Note: the PDK is modified. The flow below ran on ASAP7 with modified .lib files, in which the cells' delays, pin capacitances and power were randomly rescaled. The results are therefore not those of the original ASAP7. The other PDK files (.lef, .gds, wire RC) are unchanged.

==> config.mk <==
export PLATFORM = asap7
export DESIGN_NAME = mem_arbiter
export DESIGN_NICKNAME = d
export VERILOG_FILES = /design/src/rtl/mem_arbiter.sv
export SDC_FILE = /design/constraint.sdc
export NUM_CORES = 1
export LEC_CHECK = 0
export BC_NLDM_LIB_FILES = /design/modified/asap7sc7p5t_AO_RVT_FF_nldm_211120.lib /design/modified/asap7sc7p5t_INVBUF_RVT_FF_nldm_220122.lib /design/modified/asap7sc7p5t_OA_RVT_FF_nldm_211120.lib /design/modified/asap7sc7p5t_SIMPLE_RVT_FF_nldm_211120.lib /design/modified/asap7sc7p5t_SEQ_RVT_FF_nldm_220123.lib
export BUFFER_PORTS_ARGS = -buffer_cell BUFx2_ASAP7_75t_R
export CORE_ASPECT_RATIO = 1.5
export CORE_MARGIN = 2
export CORE_UTILIZATION = 30
export CORNER = BC
export CTS_BUF_LIST = BUFx2_ASAP7_75t_R
export CTS_CLUSTER_DIAMETER = 20
export DETAILED_ROUTE_END_ITERATION = 8
export PLACE_DENSITY = 0.57
export REMOVE_ABC_BUFFERS = 1
export SYNTH_ARGS = -nofsm -noshare
export SYNTH_HDL_FRONTEND = slang
export SYNTH_SLANG_ARGS = --single-unit
==> constraint.sdc <==
# times in ps, capacitances in fF
create_clock -name clk -period 635 [get_ports clk]
set_clock_uncertainty 10 [all_clocks]
set_input_delay 190.5 -clock clk [delete_from_list [all_inputs] [get_ports clk]]
set_output_delay 190.5 -clock clk [all_outputs]
set_load 2 [all_outputs]
==> src/rtl/mem_arbiter.sv <==
// Two-port memory arbiter: grant, one-cycle strobe, registered read return, lock bursts.
// Define MEM_ARB_ROUND_ROBIN_EN for round-robin conflicts; otherwise port 0 always wins.
module mem_arbiter #(
  parameter int WIDTH     = 32,
  parameter int BURST_MAX = 4
) (
  input  logic             clk,
  input  logic             reset,
  input  logic             req0,
  input  logic             req1,
  input  logic             we0,
  input  logic             we1,
  input  logic [WIDTH-1:0] adr0,
  input  logic [WIDTH-1:0] adr1,
  input  logic [WIDTH-1:0] wd0,
  input  logic [WIDTH-1:0] wd1,
  input  logic             lock0,
  input  logic             lock1,
  output logic             gnt0,
  output logic             gnt1,
  output logic [WIDTH-1:0] rdata0,
  output logic [WIDTH-1:0] rdata1,
  output logic             rvalid0,
  output logic             rvalid1,
  output logic             memread,
  output logic             memwrite,
  output logic [WIDTH-1:0] adr,
  output logic [WIDTH-1:0] writedata,
  input  logic [WIDTH-1:0] memdata,
  output logic             busy
);

  // state | meaning
  // IDLE  | arbitrate; grant and capture the winner's command
  // ACC   | drive memread or memwrite for one cycle
  // RD    | capture memdata for the owner; rvalid follows
  typedef enum logic [1:0] {IDLE = 2'd0, ACC = 2'd1, RD = 2'd2} state_t;

  localparam logic [3:0] BMAX = 4'(BURST_MAX);

  state_t           state_q, state_d;
  logic             owner_q, owner_d;
  logic             we_q, we_d;
  logic [3:0]       cnt_q, cnt_d;
  logic [WIDTH-1:0] adr_q, adr_d, wdata_q, wdata_d;
  logic [WIDTH-1:0] rdata0_q, rdata0_d, rdata1_q, rdata1_d;
  logic             memread_q, memread_d, memwrite_q, memwrite_d;
  logic             rvalid0_q, rvalid0_d, rvalid1_q, rvalid1_d;
  logic             win_any, win, lock_win, req_owner, lock_hold;
`ifdef MEM_ARB_ROUND_ROBIN_EN
  logic             last_q, last_d;
`endif

  // cnt_q != 0 means the previous grant was locked by owner_q
  always_comb begin
    req_owner = owner_q ? req1 : req0;
    lock_hold = (cnt_q != 4'd0) && (cnt_q < BMAX) && req_owner;
    win_any   = (state_q == IDLE) && !reset && (req0 || req1);
    if (lock_hold) begin
      win = owner_q;
    end else if (req0 && req1) begin
`ifdef MEM_ARB_ROUND_ROBIN_EN
      win = ~last_q;
`else
      win = 1'b0;
`endif
    end else begin
      win = !req0;
    end
    lock_win = win ? lock1 : lock0;
  end

  assign gnt0 = win_any && !win;
  assign gnt1 = win_any && win;

  always_comb begin
    state_d    = state_q;
    owner_d    = owner_q;
    we_d       = we_q;
    cnt_d      = cnt_q;
    adr_d      = adr_q;
    wdata_d    = wdata_q;
    rdata0_d   = rdata0_q;
    rdata1_d   = rdata1_q;
    memread_d  = 1'b0;
    memwrite_d = 1'b0;
    rvalid0_d  = 1'b0;
    rvalid1_d  = 1'b0;
`ifdef MEM_ARB_ROUND_ROBIN_EN
    last_d     = last_q;
`endif
    unique case (state_q)
      IDLE: begin
        if (cnt_q != 4'd0 && !req_owner) cnt_d = 4'd0;
        if (win_any) begin
          owner_d    = win;
          we_d       = win ? we1 : we0;
          adr_d      = win ? adr1 : adr0;
          wdata_d    = win ? wd1 : wd0;
          memwrite_d = we_d;
          memread_d  = !we_d;
          state_d    = ACC;
          if (cnt_q >= BMAX)                         cnt_d = 4'd0;
          else if (!lock_win)                        cnt_d = 4'd0;
          else if (win == owner_q && cnt_q != 4'd0)  cnt_d = cnt_q + 4'd1;
          else                                       cnt_d = 4'd1;
`ifdef MEM_ARB_ROUND_ROBIN_EN
          last_d = win;
`endif
        end
      end
      ACC: state_d = we_q ? IDLE : RD;
      RD: begin
        if (owner_q) begin
          rdata1_d  = memdata;
          rvalid1_d = 1'b1;
        end else begin
          rdata0_d  = memdata;
          rvalid0_d = 1'b1;
        end
        state_d = IDLE;
      end
      default: state_d = IDLE;
    endcase
  end

  always_ff @(posedge clk) begin
    if (reset) begin
      state_q    <= IDLE;
      owner_q    <= 1'b0;
      we_q       <= 1'b0;
      cnt_q      <= 4'd0;
      adr_q      <= '0;
      wdata_q    <= '0;
      rdata0_q   <= '0;
      rdata1_q   <= '0;
      memread_q  <= 1'b0;
      memwrite_q <= 1'b0;
      rvalid0_q  <= 1'b0;
      rvalid1_q  <= 1'b0;
`ifdef MEM_ARB_ROUND_ROBIN_EN
      last_q     <= 1'b1;
`endif
    end else begin
      state_q    <= state_d;
      owner_q    <= owner_d;
      we_q       <= we_d;
      cnt_q      <= cnt_d;
      adr_q      <= adr_d;
      wdata_q    <= wdata_d;
      rdata0_q   <= rdata0_d;
      rdata1_q   <= rdata1_d;
      memread_q  <= memread_d;
      memwrite_q <= memwrite_d;
      rvalid0_q  <= rvalid0_d;
      rvalid1_q  <= rvalid1_d;
`ifdef MEM_ARB_ROUND_ROBIN_EN
      last_q     <= last_d;
`endif
    end
  end

  assign rdata0    = rdata0_q;
  assign rdata1    = rdata1_q;
  assign rvalid0   = rvalid0_q;
  assign rvalid1   = rvalid1_q;
  assign memread   = memread_q;
  assign memwrite  = memwrite_q;
  assign adr       = adr_q;
  assign writedata = wdata_q;
  assign busy      = (state_q != IDLE);

endmodule

==> asap7_excerpts/config.mk <==
# Some lines of asap7/config.mk
# The design's config.mk overrides what is set with ?=.
export DONT_USE_CELLS          = *x1p*_ASAP7* *xp*_ASAP7*
export DONT_USE_CELLS          += SDF* ICG*
export IO_PLACER_H             ?= M4
export IO_PLACER_V             ?= M5
export MIN_ROUTING_LAYER       ?= M2
export MIN_CLK_ROUTING_LAYER   ?= M4
export MAX_ROUTING_LAYER       ?= M7
==> asap7_excerpts/tech.lef <==
# Some lines of asap7/lef/asap7_tech_1x_201209.lef
LAYER M1
  TYPE ROUTING ;
  DIRECTION VERTICAL ;
  PITCH 0.036 ;
  WIDTH 0.018 ;
END M1
LAYER M2
  TYPE ROUTING ;
  DIRECTION HORIZONTAL ;
  WIDTH 0.018 ;
  PITCH 0.045 0.036 ;
END M2
LAYER M3
  TYPE ROUTING ;
  DIRECTION VERTICAL ;
  PITCH 0.036 ;
  WIDTH 0.018 ;
END M3
LAYER M4
  TYPE ROUTING ;
  DIRECTION HORIZONTAL ;
  PITCH 0.048 ;
  WIDTH 0.024 ;
END M4
LAYER M5
  TYPE ROUTING ;
  DIRECTION VERTICAL ;
  PITCH 0.048 ;
  WIDTH 0.024 ;
END M5
LAYER M6
  TYPE ROUTING ;
  DIRECTION HORIZONTAL ;
  PITCH 0.064 ;
  WIDTH 0.032 ;
END M6
LAYER M7
  TYPE ROUTING ;
  DIRECTION VERTICAL ;
  PITCH 0.064 ;
  WIDTH 0.032 ;
  TYPE ROUTING ;
  DIRECTION VERTICAL ;
END M7
# Some lines of asap7/lef/asap7sc7p5t_28_R_1x_220121a.lef
SITE asap7sc7p5t
  CLASS CORE ;
  SIZE 0.054 BY 0.270 ;
END asap7sc7p5t
==> asap7_excerpts/setRC.tcl <==
# Some lines of asap7/setRC.tcl
# kohm/um and fF/um, for estimates until the routed wires are extracted.
set_layer_rc -layer M2 -resistance 4.62311E-02 -capacitance 1.84542E-01
set_layer_rc -layer M3 -resistance 3.63251E-02 -capacitance 1.53955E-01
set_layer_rc -layer M4 -resistance 2.03083E-02 -capacitance 1.89434E-01
set_layer_rc -layer M5 -resistance 1.93005E-02 -capacitance 1.71593E-01
set_layer_rc -layer M6 -resistance 1.18619E-02 -capacitance 1.76146E-01
set_layer_rc -layer M7 -resistance 1.25311E-02 -capacitance 1.47030E-01
set_wire_rc -signal -resistance 3.23151E-02 -capacitance 1.73323E-01
set_wire_rc -clock -resistance 5.13971E-02 -capacitance 1.44549E-01
==> asap7_excerpts/modified/cells.lib <==
/* modified .lib (not the original values) */
/* An excerpt, not the whole library; the values are the modified ones that the flow read. Cells:
   for some kinds of gate, the type with the most total area after synthesis (run 1). It also covers
   part of the worst setup path after synthesis (run 1). Delay tables are given for some arcs of
   that path, cut to the rows and columns near its slews and loads. The other tables are samples,
   cut to their first index points. Units and nominal conditions, the same in each file, are given
   once. Everything else is left out. */
/* /design/modified/asap7sc7p5t_AO_RVT_FF_nldm_211120.lib (modified) */
library (asap7sc7p5t_AO_RVT_FF_nldm_211120) {
  delay_model : table_lookup;
  capacitive_load_unit (1,ff);
  leakage_power_unit : "1pW";
  time_unit : "1ps";
  voltage_unit : "1V";
  nom_voltage : 0.77;
  lu_table_template (delay_template_7x7_x1) {
    variable_1 : input_net_transition;
    variable_2 : total_output_net_capacitance;
  }
  cell (AO21x1_ASAP7_75t_R) {
    area : 0.08748;
    leakage_power () {
      value : 68.8927;
    }
    pin (Y) {
      direction : output;
      function : "(A1 * A2) + (B)";
    }
    pin (A1) {
      direction : input;
      capacitance : 0.700609;
      rise_capacitance : 0.700609;
      fall_capacitance : 0.691105;
    }
    pin (A2) {
      direction : input;
      capacitance : 0.716615;
      rise_capacitance : 0.716615;
      fall_capacitance : 0.716421;
    }
    pin (B) {
      direction : input;
      capacitance : 0.716943;
      rise_capacitance : 0.708304;
      fall_capacitance : 0.716943;
    }
  }
  cell (AO21x2_ASAP7_75t_R) {
    area : 0.10206;
    pin (Y) {
      direction : output;
      function : "(A1 * A2) + (B)";
      timing () {
        related_pin : "A2";
        timing_sense : positive_unate;
        timing_type : combinational;
        cell_fall (delay_template_7x7_x1) {
          index_1 ("20, 40");
          index_2 ("1.44, 2.88, 5.76, 11.52");
          values ( \
            "37.5714, 41.9131, 49.2072, 61.9812", \
            "46.0345, 50.5677, 58.0373, 71.1051" \
          );
        }
      }
    }
    pin (A1) {
      direction : input;
      capacitance : 0.700188;
      rise_capacitance : 0.700188;
      fall_capacitance : 0.692585;
    }
    pin (A2) {
      direction : input;
      capacitance : 0.718181;
      rise_capacitance : 0.718095;
      fall_capacitance : 0.718181;
    }
    pin (B) {
      direction : input;
      capacitance : 0.718466;
      rise_capacitance : 0.710336;
      fall_capacitance : 0.718466;
    }
  }
}
/* /design/modified/asap7sc7p5t_INVBUF_RVT_FF_nldm_220122.lib (modified) */
library (asap7sc7p5t_INVBUF_RVT_FF_nldm_211120) {
  lu_table_template (delay_template_7x7_x1) {
    variable_1 : input_net_transition;
    variable_2 : total_output_net_capacitance;
  }
  cell (BUFx2_ASAP7_75t_R) {
    area : 0.0729;
    leakage_power () {
      value : 115.682;
    }
    pin (Y) {
      direction : output;
      function : "A";
      timing () {
        related_pin : "A";
        timing_sense : positive_unate;
        timing_type : combinational;
        cell_fall (delay_template_7x7_x1) {
          index_1 ("20, 40");
          index_2 ("2.88, 5.76, 11.52");
          values ( \
            "29.3463, 34.8024, 44.735", \
            "36.3792, 42.0212, 52.0844" \
          );
        }
      }
    }
    pin (A) {
      direction : input;
      capacitance : 0.767466;
      rise_capacitance : 0.767466;
      fall_capacitance : 0.767019;
    }
  }
  cell (INVx1_ASAP7_75t_R) {
    area : 0.04374;
    leakage_power () {
      value : 40.7702;
    }
    pin (Y) {
      direction : output;
      function : "!A";
      timing () {
        related_pin : "A";
        timing_sense : negative_unate;
        timing_type : combinational;
        cell_rise (delay_template_7x7_x1) {
          index_1 ("5, 10, 20");
          index_2 ("0.72, 1.44");
          values ( \
            "8.03097, 11.0846", \
            "10.3164, 13.685", \
            "13.5507, 18.0252" \
          );
        }
      }
    }
    pin (A) {
      direction : input;
      capacitance : 0.765762;
      rise_capacitance : 0.765719;
      fall_capacitance : 0.765762;
    }
  }
}
/* /design/modified/asap7sc7p5t_OA_RVT_FF_nldm_211120.lib (modified) */
library (asap7sc7p5t_OA_RVT_FF_nldm_211120) {
  lu_table_template (delay_template_7x7_x1) {
    variable_1 : input_net_transition;
    variable_2 : total_output_net_capacitance;
  }
  power_lut_template (power_template_7x7_x1) {
    variable_1 : input_transition_time;
    variable_2 : total_output_net_capacitance;
  }
  cell (OA211x2_ASAP7_75t_R) {
    area : 0.11664;
    leakage_power () {
      value : 73.6129;
    }
    pin (Y) {
      direction : output;
      function : "(A1 * B * C) + (A2 * B * C)";
      timing () {
        related_pin : "A1";
        timing_sense : positive_unate;
        timing_type : combinational;
        cell_rise (delay_template_7x7_x1) {
          index_1 ("5, 10, 20");
          index_2 ("1.44, 2.88");
          values ( \
            "20.327, 23.3557", \
            "21.8176, 24.7459", \
            "24.6877, 27.687" \
          );
        }
      }
      internal_power () {
        related_pin : "C";
        when : "(!A1 * A2 * B)";
        rise_power (power_template_7x7_x1) {
          index_1 ("5, 10");
          index_2 ("1.44, 2.88");
          values ( \
            "0.261221, 0.26805", \
            "0.258798, 0.265396" \
          );
        }
      }
    }
    pin (A1) {
      direction : input;
      capacitance : 0.681869;
      rise_capacitance : 0.676165;
      fall_capacitance : 0.681869;
    }
    pin (A2) {
      direction : input;
      capacitance : 0.718728;
      rise_capacitance : 0.718284;
      fall_capacitance : 0.718728;
    }
    pin (B) {
      direction : input;
      capacitance : 0.550641;
      rise_capacitance : 0.550641;
      fall_capacitance : 0.542167;
    }
    pin (C) {
      direction : input;
      capacitance : 0.563549;
      rise_capacitance : 0.563549;
      fall_capacitance : 0.553319;
    }
  }
}
/* /design/modified/asap7sc7p5t_SIMPLE_RVT_FF_nldm_211120.lib (modified) */
library (asap7sc7p5t_SIMPLE_RVT_FF_nldm_250407) {
  lu_table_template (delay_template_7x7) {
    variable_1 : input_net_transition;
    variable_2 : total_output_net_capacitance;
  }
  power_lut_template (power_template_7x7) {
    variable_1 : input_transition_time;
    variable_2 : total_output_net_capacitance;
  }
  cell (AND2x2_ASAP7_75t_R) {
    area : 0.08748;
    cell_leakage_power : 70.3699;
    leakage_power () {
      value : 70.3699;
    }
    pin (Y) {
      direction : output;
      function : "(A * B)";
      timing () {
        related_pin : "A";
        timing_sense : positive_unate;
        timing_type : combinational;
        cell_fall (delay_template_7x7) {
          index_1 ("20, 40");
          index_2 ("1.44, 2.88, 5.76");
          values ( \
            "30.1199, 33.5511, 39.3938", \
            "38.124, 41.7067, 47.6766" \
          );
        }
      }
      internal_power () {
        related_pin : "B";
        rise_power (power_template_7x7) {
          index_1 ("5, 10");
          index_2 ("1.44, 2.88, 5.76");
          values ( \
            "0.646771, 0.668369, 0.689157", \
            "0.636991, 0.65587, 0.678761" \
          );
        }
      }
    }
    pin (A) {
      direction : input;
      capacitance : 0.797393;
      rise_capacitance : 0.797393;
      fall_capacitance : 0.781473;
    }
    pin (B) {
      direction : input;
      capacitance : 0.813586;
      rise_capacitance : 0.812356;
      fall_capacitance : 0.813586;
    }
  }
  cell (NAND2x1_ASAP7_75t_R) {
    area : 0.08748;
    cell_leakage_power : 94.9296;
    leakage_power () {
      value : 94.9296;
    }
    pin (Y) {
      direction : output;
      function : "(!A) + (!B)";
    }
    pin (A) {
      direction : input;
      capacitance : 1.2732;
      rise_capacitance : 1.2732;
      fall_capacitance : 1.23347;
    }
    pin (B) {
      direction : input;
      capacitance : 1.27505;
      rise_capacitance : 1.27315;
      fall_capacitance : 1.27505;
    }
  }
  cell (NAND2x2_ASAP7_75t_R) {
    area : 0.1458;
    pin (Y) {
      direction : output;
      function : "(!A) + (!B)";
      timing () {
        related_pin : "B";
        timing_sense : negative_unate;
        timing_type : combinational;
        cell_rise (delay_template_7x7) {
          index_1 ("5, 10");
          index_2 ("2.88, 5.76, 11.52");
          values ( \
            "10.3843, 15.2927, 24.8064", \
            "12.3515, 17.2833, 26.8605" \
          );
        }
      }
    }
    pin (A) {
      direction : input;
      capacitance : 2.47693;
      rise_capacitance : 2.47693;
      fall_capacitance : 2.4027;
    }
    pin (B) {
      direction : input;
      capacitance : 2.62168;
      rise_capacitance : 2.61718;
      fall_capacitance : 2.62168;
    }
  }
  cell (NOR2x1_ASAP7_75t_R) {
    area : 0.08748;
    cell_leakage_power : 48.1665;
    leakage_power () {
      value : 48.1665;
    }
    pin (Y) {
      direction : output;
      function : "(!A * !B)";
    }
    pin (A) {
      direction : input;
      capacitance : 1.1766;
      rise_capacitance : 1.13697;
      fall_capacitance : 1.1766;
    }
    pin (B) {
      direction : input;
      capacitance : 1.19253;
      rise_capacitance : 1.19253;
      fall_capacitance : 1.19041;
    }
  }
  cell (NOR2x2_ASAP7_75t_R) {
    area : 0.1458;
    pin (Y) {
      direction : output;
      function : "(!A * !B)";
      timing () {
        related_pin : "B";
        timing_sense : negative_unate;
        timing_type : combinational;
        cell_fall (delay_template_7x7) {
          index_1 ("20, 40, 80");
          index_2 ("2.88, 5.76");
          values ( \
            "17.3295, 23.6202", \
            "21.9751, 30.1993", \
            "28.1895, 39.0345" \
          );
        }
      }
    }
    pin (A) {
      direction : input;
      capacitance : 2.27697;
      rise_capacitance : 2.20188;
      fall_capacitance : 2.27697;
    }
    pin (B) {
      direction : input;
      capacitance : 2.40471;
      rise_capacitance : 2.40471;
      fall_capacitance : 2.40015;
    }
  }
  cell (OR2x2_ASAP7_75t_R) {
    area : 0.08748;
    cell_leakage_power : 97.1871;
    leakage_power () {
      value : 97.1871;
    }
    pin (Y) {
      direction : output;
      function : "(A) + (B)";
      timing () {
        related_pin : "A";
        timing_sense : positive_unate;
        timing_type : combinational;
        cell_rise (delay_template_7x7) {
          index_1 ("5, 10, 20");
          index_2 ("1.44, 2.88, 5.76");
          values ( \
            "14.9979, 17.4709, 21.8307", \
            "16.6366, 19.1033, 23.4711", \
            "19.7252, 22.1918, 26.548" \
          );
        }
      }
    }
    pin (A) {
      direction : input;
      capacitance : 0.815249;
      rise_capacitance : 0.797346;
      fall_capacitance : 0.815249;
    }
    pin (B) {
      direction : input;
      capacitance : 0.8123;
      rise_capacitance : 0.8123;
      fall_capacitance : 0.811489;
    }
  }
}
/* /design/modified/asap7sc7p5t_SEQ_RVT_FF_nldm_220123.lib (modified) */
library (asap7sc7p5t_SEQ_RVT_FF_nldm_220123) {
  lu_table_template (delay_template_7x7) {
    variable_1 : input_net_transition;
    variable_2 : total_output_net_capacitance;
  }
  power_lut_template (passive_power_template_7x1) {
    variable_1 : input_transition_time;
  }
  cell (DFFHQNx1_ASAP7_75t_R) {
    area : 0.2916;
    leakage_power () {
      value : 164.261;
    }
    pin (QN) {
      direction : output;
      function : "IQN";
      timing () {
        related_pin : "CLK";
        timing_sense : non_unate;
        timing_type : rising_edge;
        cell_rise (delay_template_7x7) {
          index_1 ("5, 10");
          index_2 ("0.72, 1.44, 2.88");
          values ( \
            "65.147, 71.5764, 82.0885", \
            "68.1827, 74.5352, 85.0593" \
          );
        }
      }
    }
    pin (CLK) {
      direction : input;
      capacitance : 0.767355;
      rise_capacitance : 0.76065;
      fall_capacitance : 0.767355;
      internal_power () {
        when : "(!D * !QN)";
        fall_power (passive_power_template_7x1) {
          index_1 ("5, 10, 20");
          values ( \
            "0.627747, 0.62268, 0.61817" \
          );
        }
      }
    }
    pin (D) {
      direction : input;
      capacitance : 0.913384;
      rise_capacitance : 0.913384;
      fall_capacitance : 0.910306;
    }
    ff (IQN,IQNN) {
      clocked_on : "CLK";
      next_state : "!D";
    }
  }
}
The following results are with the modified .lib, not the original.
The excerpt's cells in the synthesized netlist (run 1)
{"cell": "DFFHQNx1", "count": 139, "total_area_um2": 40.532}
{"cell": "OA211x2", "count": 131, "total_area_um2": 15.280}
{"cell": "AND2x2", "count": 71, "total_area_um2": 6.211}
{"cell": "INVx1", "count": 139, "total_area_um2": 6.080}
{"cell": "NAND2x1", "count": 69, "total_area_um2": 6.036}
{"cell": "AO21x1", "count": 67, "total_area_um2": 5.861}
{"cell": "OR2x2", "count": 64, "total_area_um2": 5.599}
{"cell": "BUFx2", "count": 48, "total_area_um2": 3.499}
{"cell": "NOR2x1", "count": 5, "total_area_um2": 0.437}
{"cell": "NAND2x2", "count": 1, "total_area_um2": 0.146}
{"cell": "NOR2x2", "count": 1, "total_area_um2": 0.146}
{"cell": "AO21x2", "count": 1, "total_area_um2": 0.102}
{"cell": "types not in the excerpt (15)", "count": 31, "total_area_um2": 3.849}
{"cell": "all cells", "count": 767, "total_area_um2": 93.779}

Slew, load and delay along the worst setup path after synthesis (run 1)
No wires, ideal clock.
{"block": "synth_path_start", "path_kind": "in2out", "input_arrival_ps": 190.5}
{"cell": "NAND2x2", "arc": "B -> Y", "edge_in_out": "fall -> rise", "in_slew_ps": 0.0, "fanout": 2, "load_fF": 3.86, "cell_delay_ps": 10.1, "out_arrival_ps": 200.6}
{"cell": "NOR2x2", "arc": "B -> Y", "edge_in_out": "rise -> fall", "in_slew_ps": 39.7, "fanout": 3, "load_fF": 3.04, "cell_delay_ps": 22.4, "out_arrival_ps": 223.0}
{"cell": "AO21x2", "arc": "A2 -> Y", "edge_in_out": "fall -> fall", "in_slew_ps": 25.7, "fanout": 4, "load_fF": 4.07, "cell_delay_ps": 47.4, "out_arrival_ps": 270.4}
{"cell": "BUFx2", "arc": "A -> Y", "edge_in_out": "fall -> fall", "in_slew_ps": 27.4, "fanout": 10, "load_fF": 7.20, "cell_delay_ps": 40.0, "out_arrival_ps": 310.3}
{"cell": "AND2x2", "arc": "A -> Y", "edge_in_out": "fall -> fall", "in_slew_ps": 30.4, "fanout": 1, "load_fF": 2.00, "cell_delay_ps": 35.7, "out_arrival_ps": 346.0}
{"block": "synth_capture", "t_arrival_ps": 346.0, "required_time_ps": 434.5, "path_slack_ps": 88.5}

The following results are with the modified .lib, not the original.
==> out/metrics.yaml, run 1 <==
worst_setup_path:
  critPathKind: "reg2out"
  path_max_fanout: 7
  r2r_slack_ps: 168
  crit_arrival_ps: 387
  critical_path.endpoint_type: "output port"
  worst_setup_path_start_kind: "flop"
  worstPathRequired_ps: 435
timing:
  hold_viol: 0
  period_share_pct: 92.5
  setup_tns_ps: 0
  relSlewSlack_pct: 12.0
  drv_slew: 0
  hold_ws_ps: 72.7
  min_period_ps: 587
  setup_viol: 0
  tightest_slew_ps: 282
  rsz0062_at_grt: "no"
  max_freq_mhz: 1700
detailed_routing:
  num_vias: 7401
  drtPass1Iterations: 4
  drtIter0Drc: 105
  totalWireLength_um: 2720
  routed_via_density: 6.12
  ant_nets: 0
  drc: 0
  wire_per_inst_um: 2.25
global_route:
  grt_pass1_vias: 7002
  grt_pass1_wl_um: 4060
  grt_max_degree: 136
  grt_overflow_total: 0
  grt.total_usage_pct: 6.81
outcome:
  outcome: "complete, no violations"
logic_synthesis:
  ys_ff_latch: 139
  async_reset_ff_share_pct: 0
  synthFlopType: "DFFHQNx1"
  yosysSeqAreaShare_pct: 43.2
  synthDistinctLibCells: 27
  yosysWarnings: 1
  avgSynthCellArea_um2: 0.122
  synth_area_um2: 93.8
  syn_inst: 767
die:
  fp.coreArea_um2: 306
  die_w_um: 18.4
  design.die.area_um2: 473
  die-height_um: 25.7
  rows: 79
  start_util_pct: 30.6
  io_pins: 303
pwr:
  ir_drop_v: 0.00180
  pwr_density_cell_mw_per_mm2: 6460
  p_leak_nw: 78.4
clock_network:
  cts.sinks: 139
  path_clk_slew_ps: 53
  cts_resized: 0
  clockRootBuffer: "BUFx2"
  htreeDepth: 4
  ctsHoldBuffers: 0
  cts_made_buffers: 17
  cts_tree: "built"
  clock_path_buffers: 2
  clock_latency_ps: 104
  cts_setup_buffers: 0
min_path:
  hp-class: "reg2reg"
placement:
  routabilityCongestion: 0.539
  port_buffers: 302
  hpwl_um: 2030
layout:
  final_common_cell: "BUFx2"
  areaGrowthSynthToFinish_pct: 27.6
  final_util_pct: 39.1
  antenna_cells: 0
  nNetsFinal: 1208
  drive_above_1_share_pct: 59.1
  fill_cells: 1588
  multi_input_area_um2: 42.7
  final_cell_mix: "BUFx2 (319), DFFHQNx1 (139), INVx1 (138), OA211x2 (131), AND2x2 (71)"
  seq_area_um2: 40.5
run:
  drv_cap: 0
-- critical path: stages, from the launching register on --
cell      delay, ps
DFFHQNx1        124
AND2x4           53
NOR2x2           19
AO21x2           38
AND2x2           25
BUFx2            23
-- cells in the mapped netlist, types with 2 or more instances --
master,number,area (um2)
BUFx2,48,3.50
AND2x2,71,6.21
AND3x1,2,0.175
OR3x1,3,0.262
NOR2x1,5,0.437
BUFx3,3,0.262
OA211x2,131,15.3
BUFx6f,5,0.729
DFFHQNx1,139,40.5
OR2x2,64,5.60
INVx1,139,6.08
AND5x1,4,0.467
NAND2x1,69,6.04
OA21x2,3,0.306
OA31x2,3,0.656
AO21x1,67,5.86
-- logic make-up after synthesis --
group                  synth area share [%]
buffers and inverters                  11.3
DFF                                    43.2
AOI/OAI and AO/OA                      24.2
and+or+nand+nor                        21.2
-- routing by layer --
layer	GRT usage (%)	routed length [um]	share of wire [%]
M3	11.3	1070	39
M2	13.0	998	37
M7	0	0	0
M6	0	0	0
M5	3.29	183	6.7
M4	6.61	474	17
-- area by class of cell --
type / count / area share [%]
multi-input cells: 432 / 35.6
flip-flops and latches: 139 / 33.9
repair buffers: 310 / 19.3
inverters: 140 / 5.15
well taps: 158 / 3.85
clock inverters: 14 / 1.17
clock buffers: 17 / 1.04
-- sequential cells by signal (all words and copies together) (netlist names) --
name,cells
memread,1
owner_q,1
rvalid0,1
writedata,32
memwrite,1
rvalid1,1
rdata0,32
adr,32
cnt_q,3
we_q,1
rdata1,32
state_q,2
-- stage by stage --
stage,total power (W),cell area (um2),cells,worst slack (ps)
floorplan,0.000492,89.3,711,-213
global placement,0.000556,117,1179,80.6
detailed placement,0.000556,117,1179,79.2
CTS,0.000781,120,1210,37.0
global route,0.000802,120,1210,25.5
finish,0.000773,120,1210,47.8
-- worst paths after layout --
kind              depth (start not counted)                  start                       to
setup / recovery                          5  cnt_q[0]$_SDFFE_PP0P_                     gnt1
hold / removal                            1      we_q$_SDFFE_PP0P_  state_q[1]$_SDFFE_PP0P_
setup reg to reg                          6  cnt_q[0]$_SDFFE_PP0P_     adr[15]$_SDFFE_PP0P_
hold reg to reg                           1      we_q$_SDFFE_PP0P_  state_q[1]$_SDFFE_PP0P_
-- power breakdown --
part           total (W)  leakage, nW  internal, W  switching (W)
clock network   0.000225         2.07    0.0000506       0.000174
logic           0.000219         51.7     0.000112       0.000107
registers       0.000329         24.6     0.000317      0.0000121
(Power assumes the default switching activity.)
==> inputs of run 2 (changes only) <==
--- a/config.mk
+++ b/config.mk
@@ -14,7 +14,7 @@
 export CTS_BUF_LIST = BUFx2_ASAP7_75t_R
 export CTS_CLUSTER_DIAMETER = 20
 export DETAILED_ROUTE_END_ITERATION = 8
-export PLACE_DENSITY = 0.57
+export PLACE_DENSITY_LB_ADDON = 0.2
 export REMOVE_ABC_BUFFERS = 1
 export SYNTH_ARGS = -nofsm -noshare
 export SYNTH_HDL_FRONTEND = slang
The following results are with the modified .lib, not the original.
==> out/metrics.yaml, run 2 (synthesis gave the netlist of run 1 again) <==
die:
  design.die.area_um2: 473
  die_w_um: 18.4
  fp.coreArea_um2: 306
  die-height_um: 25.7
  start_util_pct: 30.6
  rows: 79
  io_pins: 303
clock_network:
  path_clk_slew_ps: 56
  htreeDepth: 4
  clockRootBuffer: "BUFx2"
  clock_path_buffers: 2
  clock_latency_ps: 107
  cts.sinks: 139
  cts_resized: 0
  cts_tree: "built"
  ctsHoldBuffers: 0
  cts_made_buffers: 17
  cts_setup_buffers: 0
placement:
  dpl_worst_slack_ps: 75.1
  routabilityCongestion: 0.533
  port_buffers: 302
  placed_area_um2: 117
  dp.cells: 1180
  hpwl_um: 2040
timing:
  rsz0062_at_grt: "no"
  period_share_pct: 93.9
  setup_viol: 0
  hold_viol: 0
  max_freq_mhz: 1680
  min_period_ps: 596
  drv_slew: 0
  tightest_slew_ps: 255
  hold_ws_ps: 71.7
  relSlewSlack_pct: 20.4
  timing.final.ws_setup_ps: 39.0
worst_setup_path:
  path_max_fanout: 7
  critPathKind: "reg2out"
  crit_arrival_ps: 396
  worst_setup_path_start_kind: "flop"
  worstReg2RegStart: "cnt_q[0]$_SDFFE_PP0P_"
  crit_start: "cnt_q[0]$_SDFFE_PP0P_"
  critical_path.endpoint_type: "output port"
  worstPathRequired_ps: 435
layout:
  final_cell_mix: "BUFx2 (319), DFFHQNx1 (139), INVx1 (138), OA211x2 (131), AND2x2 (71)"
  areaGrowthSynthToFinish_pct: 28.9
  drive_above_1_share_pct: 59.2
  fill_cells: 1608
  final_area_um2: 121
  antenna_cells: 0
  nNetsFinal: 1209
  final_common_cell: "BUFx2"
  stdcell_count: 1212
pwr:
  total_power_w: 0.000792
  pwr_density_cell_mw_per_mm2: 6550
  p_leak_nw: 78.9
  ir_drop_v: 0.00151
global_route:
  grt_pass1_wl_um: 4050
  grt_pass1_vias: 6940
  grt_max_degree: 136
  grt.total_usage_pct: 6.82
  grt_overflow_total: 0
min_path:
  hp-class: "reg2reg"
  worstHoldStart: "we_q$_SDFFE_PP0P_"
run:
  drv_cap: 0
detailed_routing:
  wire_per_inst_um: 2.26
  route.m3.wl_um: 1000
  drtIter0Drc: 134
  routed_via_density: 6.10
  drc: 0
  ant_nets: 0
  wl_m2_um: 1080
  wl_m4_um: 491
  num_vias: 7390
  drtPass1Iterations: 4
  totalWireLength_um: 2740
outcome:
  outcome: "complete, no violations"
==> run 2: critical path: stages (launching register included) <==
cell,delay [ps]
DFFHQNx1,125
AND2x4,53
NOR2x2,18
AO21x2,41
AND2x2,26
BUFx2,23
==> run 2: worst paths after layout <==
kind	slack [ps]	to	depth (start not counted)
max	39	gnt1	5
min	72	state_q[1]$_SDFFE_PP0P_	1
max reg2reg	198	writedata[1]$_SDFFE_PP0P_	6
min reg2reg	72	state_q[1]$_SDFFE_PP0P_	1
==> run 2: area by class of cell <==
| class | instances | area, um2 | share of cell area (%) |
|---|---|---|---|
| well taps | 158 | 4.61 | 3.81 |
| repair buffers | 311 | 23.2 | 19.2 |
| flip-flops and latches | 139 | 40.5 | 33.5 |
| inverters | 140 | 6.17 | 5.10 |
| clock buffers | 17 | 1.24 | 1.03 |
| clock inverters | 15 | 2.46 | 2.04 |
| multi-input cells | 432 | 42.7 | 35.3 |
==> run 2: metrics by stage <==
stage	utilization (%)	TNS, ps
3_5_place_dp	38.2	0
4_1_cts	39.5	0
2_1_floorplan	-	-2451
5_1_grt	39.5	0
6_report	39.5	0
3_3_place_gp	38.2	0
==> run 2: per-layer routing <==
layer	track usage (%)	vias up	part of all wire, %
M7	0	-	0
M4	6.39	125	18
M2	14.1	3699	39
M3	10.6	534	37
M5	3.28	0	6.0
M6	0	0	0
M1	-	3032	-
==> run 2: power by group <==
| group | leakage (nW) | switching [W] | internal, W |
|---|---|---|---|
| Combinational | 51.9 | 0.000107 | 0.000112 |
| Sequential | 24.6 | 0.0000122 | 0.000318 |
| Clock | 2.39 | 0.000187 | 0.0000565 |
| Total | 78.9 | 0.000306 | 0.000486 |
==> inputs of run 3 (changes only) <==
--- a/config.mk
+++ b/config.mk
@@ -14,6 +14,7 @@
 export CTS_BUF_LIST = BUFx2_ASAP7_75t_R
 export CTS_CLUSTER_DIAMETER = 20
 export DETAILED_ROUTE_END_ITERATION = 8
+export MAX_ROUTING_LAYER = M5
 export PLACE_DENSITY_LB_ADDON = 0.2
 export REMOVE_ABC_BUFFERS = 1
 export SYNTH_ARGS = -nofsm -noshare
The following results are with the modified .lib, not the original.
==> out/metrics.yaml, run 3 (synthesis gave the netlist of run 1 again) <==
clock_network:
  cts_tree: "built"
  ctsHoldBuffers: 0
  htreeDepth: 4
  cts_made_buffers: 17
  path_clk_slew_ps: 58
  clock_latency_ps: 107
  cts_setup_buffers: 0
  cts_resized: 0
  clockRootBuffer: "BUFx2"
  cts.sinks: 139
  clock_path_buffers: 2
run:
  drv_cap: 0
placement:
  hpwl_um: 2030
  dp.cells: 1178
  dpl_worst_slack_ps: 74.8
  placed_area_um2: 117
  port_buffers: 302
  routabilityCongestion: 0.590
detailed_routing:
  num_vias: 7333
  ant_nets: 0
  totalWireLength_um: 2730
  drtPass1Iterations: 4
  routed_via_density: 6.06
  drtIter0Drc: 143
  wire_per_inst_um: 2.25
  drc: 0
layout:
  seq_area_um2: 40.5
  antenna_cells: 0
  nNetsFinal: 1207
  multi_input_area_um2: 42.7
  final_area_um2: 121
  final_cell_mix: "BUFx2 (319), DFFHQNx1 (139), INVx1 (138), OA211x2 (131), AND2x2 (71)"
  areaGrowthSynthToFinish_pct: 28.7
  drive_above_1_share_pct: 59.1
  final_common_cell: "BUFx2"
  final_util_pct: 39.4
  stdcell_count: 1210
  fill_cells: 1583
die:
  io_pins: 303
  start_util_pct: 30.6
  die-height_um: 25.7
  rows: 79
  fp.coreArea_um2: 306
  die_w_um: 18.4
  design.die.area_um2: 473
timing:
  rsz0062_at_grt: "no"
  max_freq_mhz: 1680
  setup_viol: 0
  drv_slew: 0
  relSlewSlack_pct: 21.9
  tightest_slew_ps: 250
  timing.final.ws_setup_ps: 39.5
  period_share_pct: 93.8
  hold_viol: 0
  min_period_ps: 596
min_path:
  min_path_cells: 1
  hp-class: "reg2reg"
  worstHoldStart: "we_q$_SDFFE_PP0P_"
  min_to: "state_q[1]$_SDFFE_PP0P_"
pwr:
  p_sw_share_pct: 38.6
  p_switching_w: 0.000305
  p_leak_nw: 78.7
  p_int_w: 0.000485
  power.share.clock_pct: 30.7
  seqPwrFrac_pct: 41.7
  comb_power_share_pct: 27.6
  ir_drop_v: 0.00153
  pwr_density_cell_mw_per_mm2: 6550
  total_power_w: 0.000790
global_route:
  grt_pass1_vias: 6877
  globalRoutem2Util_pct: 14.1
  grt_pass1_wl_um: 3970
  grt_overflow_total: 0
  grt_max_degree: 136
  grt_use_m4_pct: 6.30
  grt.total_usage_pct: 8.80
  busiest_layer: "M2"
  m3_usage_pct: 10.6
worst_setup_path:
  crit_buf_inv: 1
  path_max_fanout: 7
  cpLargestDelayFamily: "flip-flops"
  worstPathRequired_ps: 435
  critical_path.endpoint_type: "output port"
  crit_arrival_ps: 395
  r2r.worst_path.cells: 6
  r2r-end: "adr[14]$_SDFFE_PP0P_"
  max_stage_delay_ps: 126
  worstReg2RegStart: "cnt_q[0]$_SDFFE_PP0P_"
  critPathKind: "reg2out"
  r2r_slack_ps: 190
  worst_setup_path_start_kind: "flop"
  cp_cell_sequence: "AND2x4 > NOR2x2 > AO21x2 > AND2x2 > BUFx2"
  cp_slowest_cell: "DFFHQNx1"
outcome:
  outcome: "complete, no violations"
[run 3: cell types whose count changed in the layout (fill, tap and decap cells not counted)]
cell | previous run | this run
CKINVDCx5p33 | 2 | 3
INVx3 | 7 | 6
CKINVDCx6p67 | 2 | 1
BUFx3 | 2 | 0
INVx4 | 0 | 1
[run 3: metal layers]
metal,part of all wire (%),wire (um),vias up
M1,-,-,3028
M2,40,1090,3684
M3,37,1000,507
M4,17,469,114
M5,5.8,158,0
M6,0,0,0
M7,0,0,-
[run 3: layout make-up]
class / instances / area share, %
Tap cell: 158 / 3.82
Sequential cell: 139 / 33.6
Clock inverter: 15 / 2.03
Timing Repair Buffer: 309 / 19.1
Inverter: 140 / 5.11
Multi-Input combinational cell: 432 / 35.3
Clock buffer: 17 / 1.03
[run 3: stage by stage]
step	TNS [ps]	hold WS, ps
4_1_cts	0	70.8
6_report	0	72.9
3_5_place_dp	0	70.0
5_1_grt	0	65.4
2_1_floorplan	-2451	66.4
3_3_place_gp	0	69.9
[run 3: power by group through the flow]
stage	Sequential, W	Clock [W]	Combinational [W]
after floorplan	0.000336	0	0.000155
after global placement	0.000337	0	0.000218
after global routing	0.000332	0.000259	0.000230
after CTS	0.000330	0.000249	0.000220
final	0.000330	0.000242	0.000218
after detailed placement	0.000337	0	0.000219
[run 3: worst max-delay path by stage]
stage	cells after the start	slack, ps	endpoint	startpoint
after floorplan	3	-213	gnt0	reset
after global placement	6	76	gnt1	req1
after detailed placement	6	75	gnt1	req1
after CTS	5	32	gnt1	cnt_q[0]$_SDFFE_PP0P_
after global routing	5	16	gnt1	cnt_q[2]$_SDFFE_PP0P_
final	5	39	gnt1	cnt_q[0]$_SDFFE_PP0P_
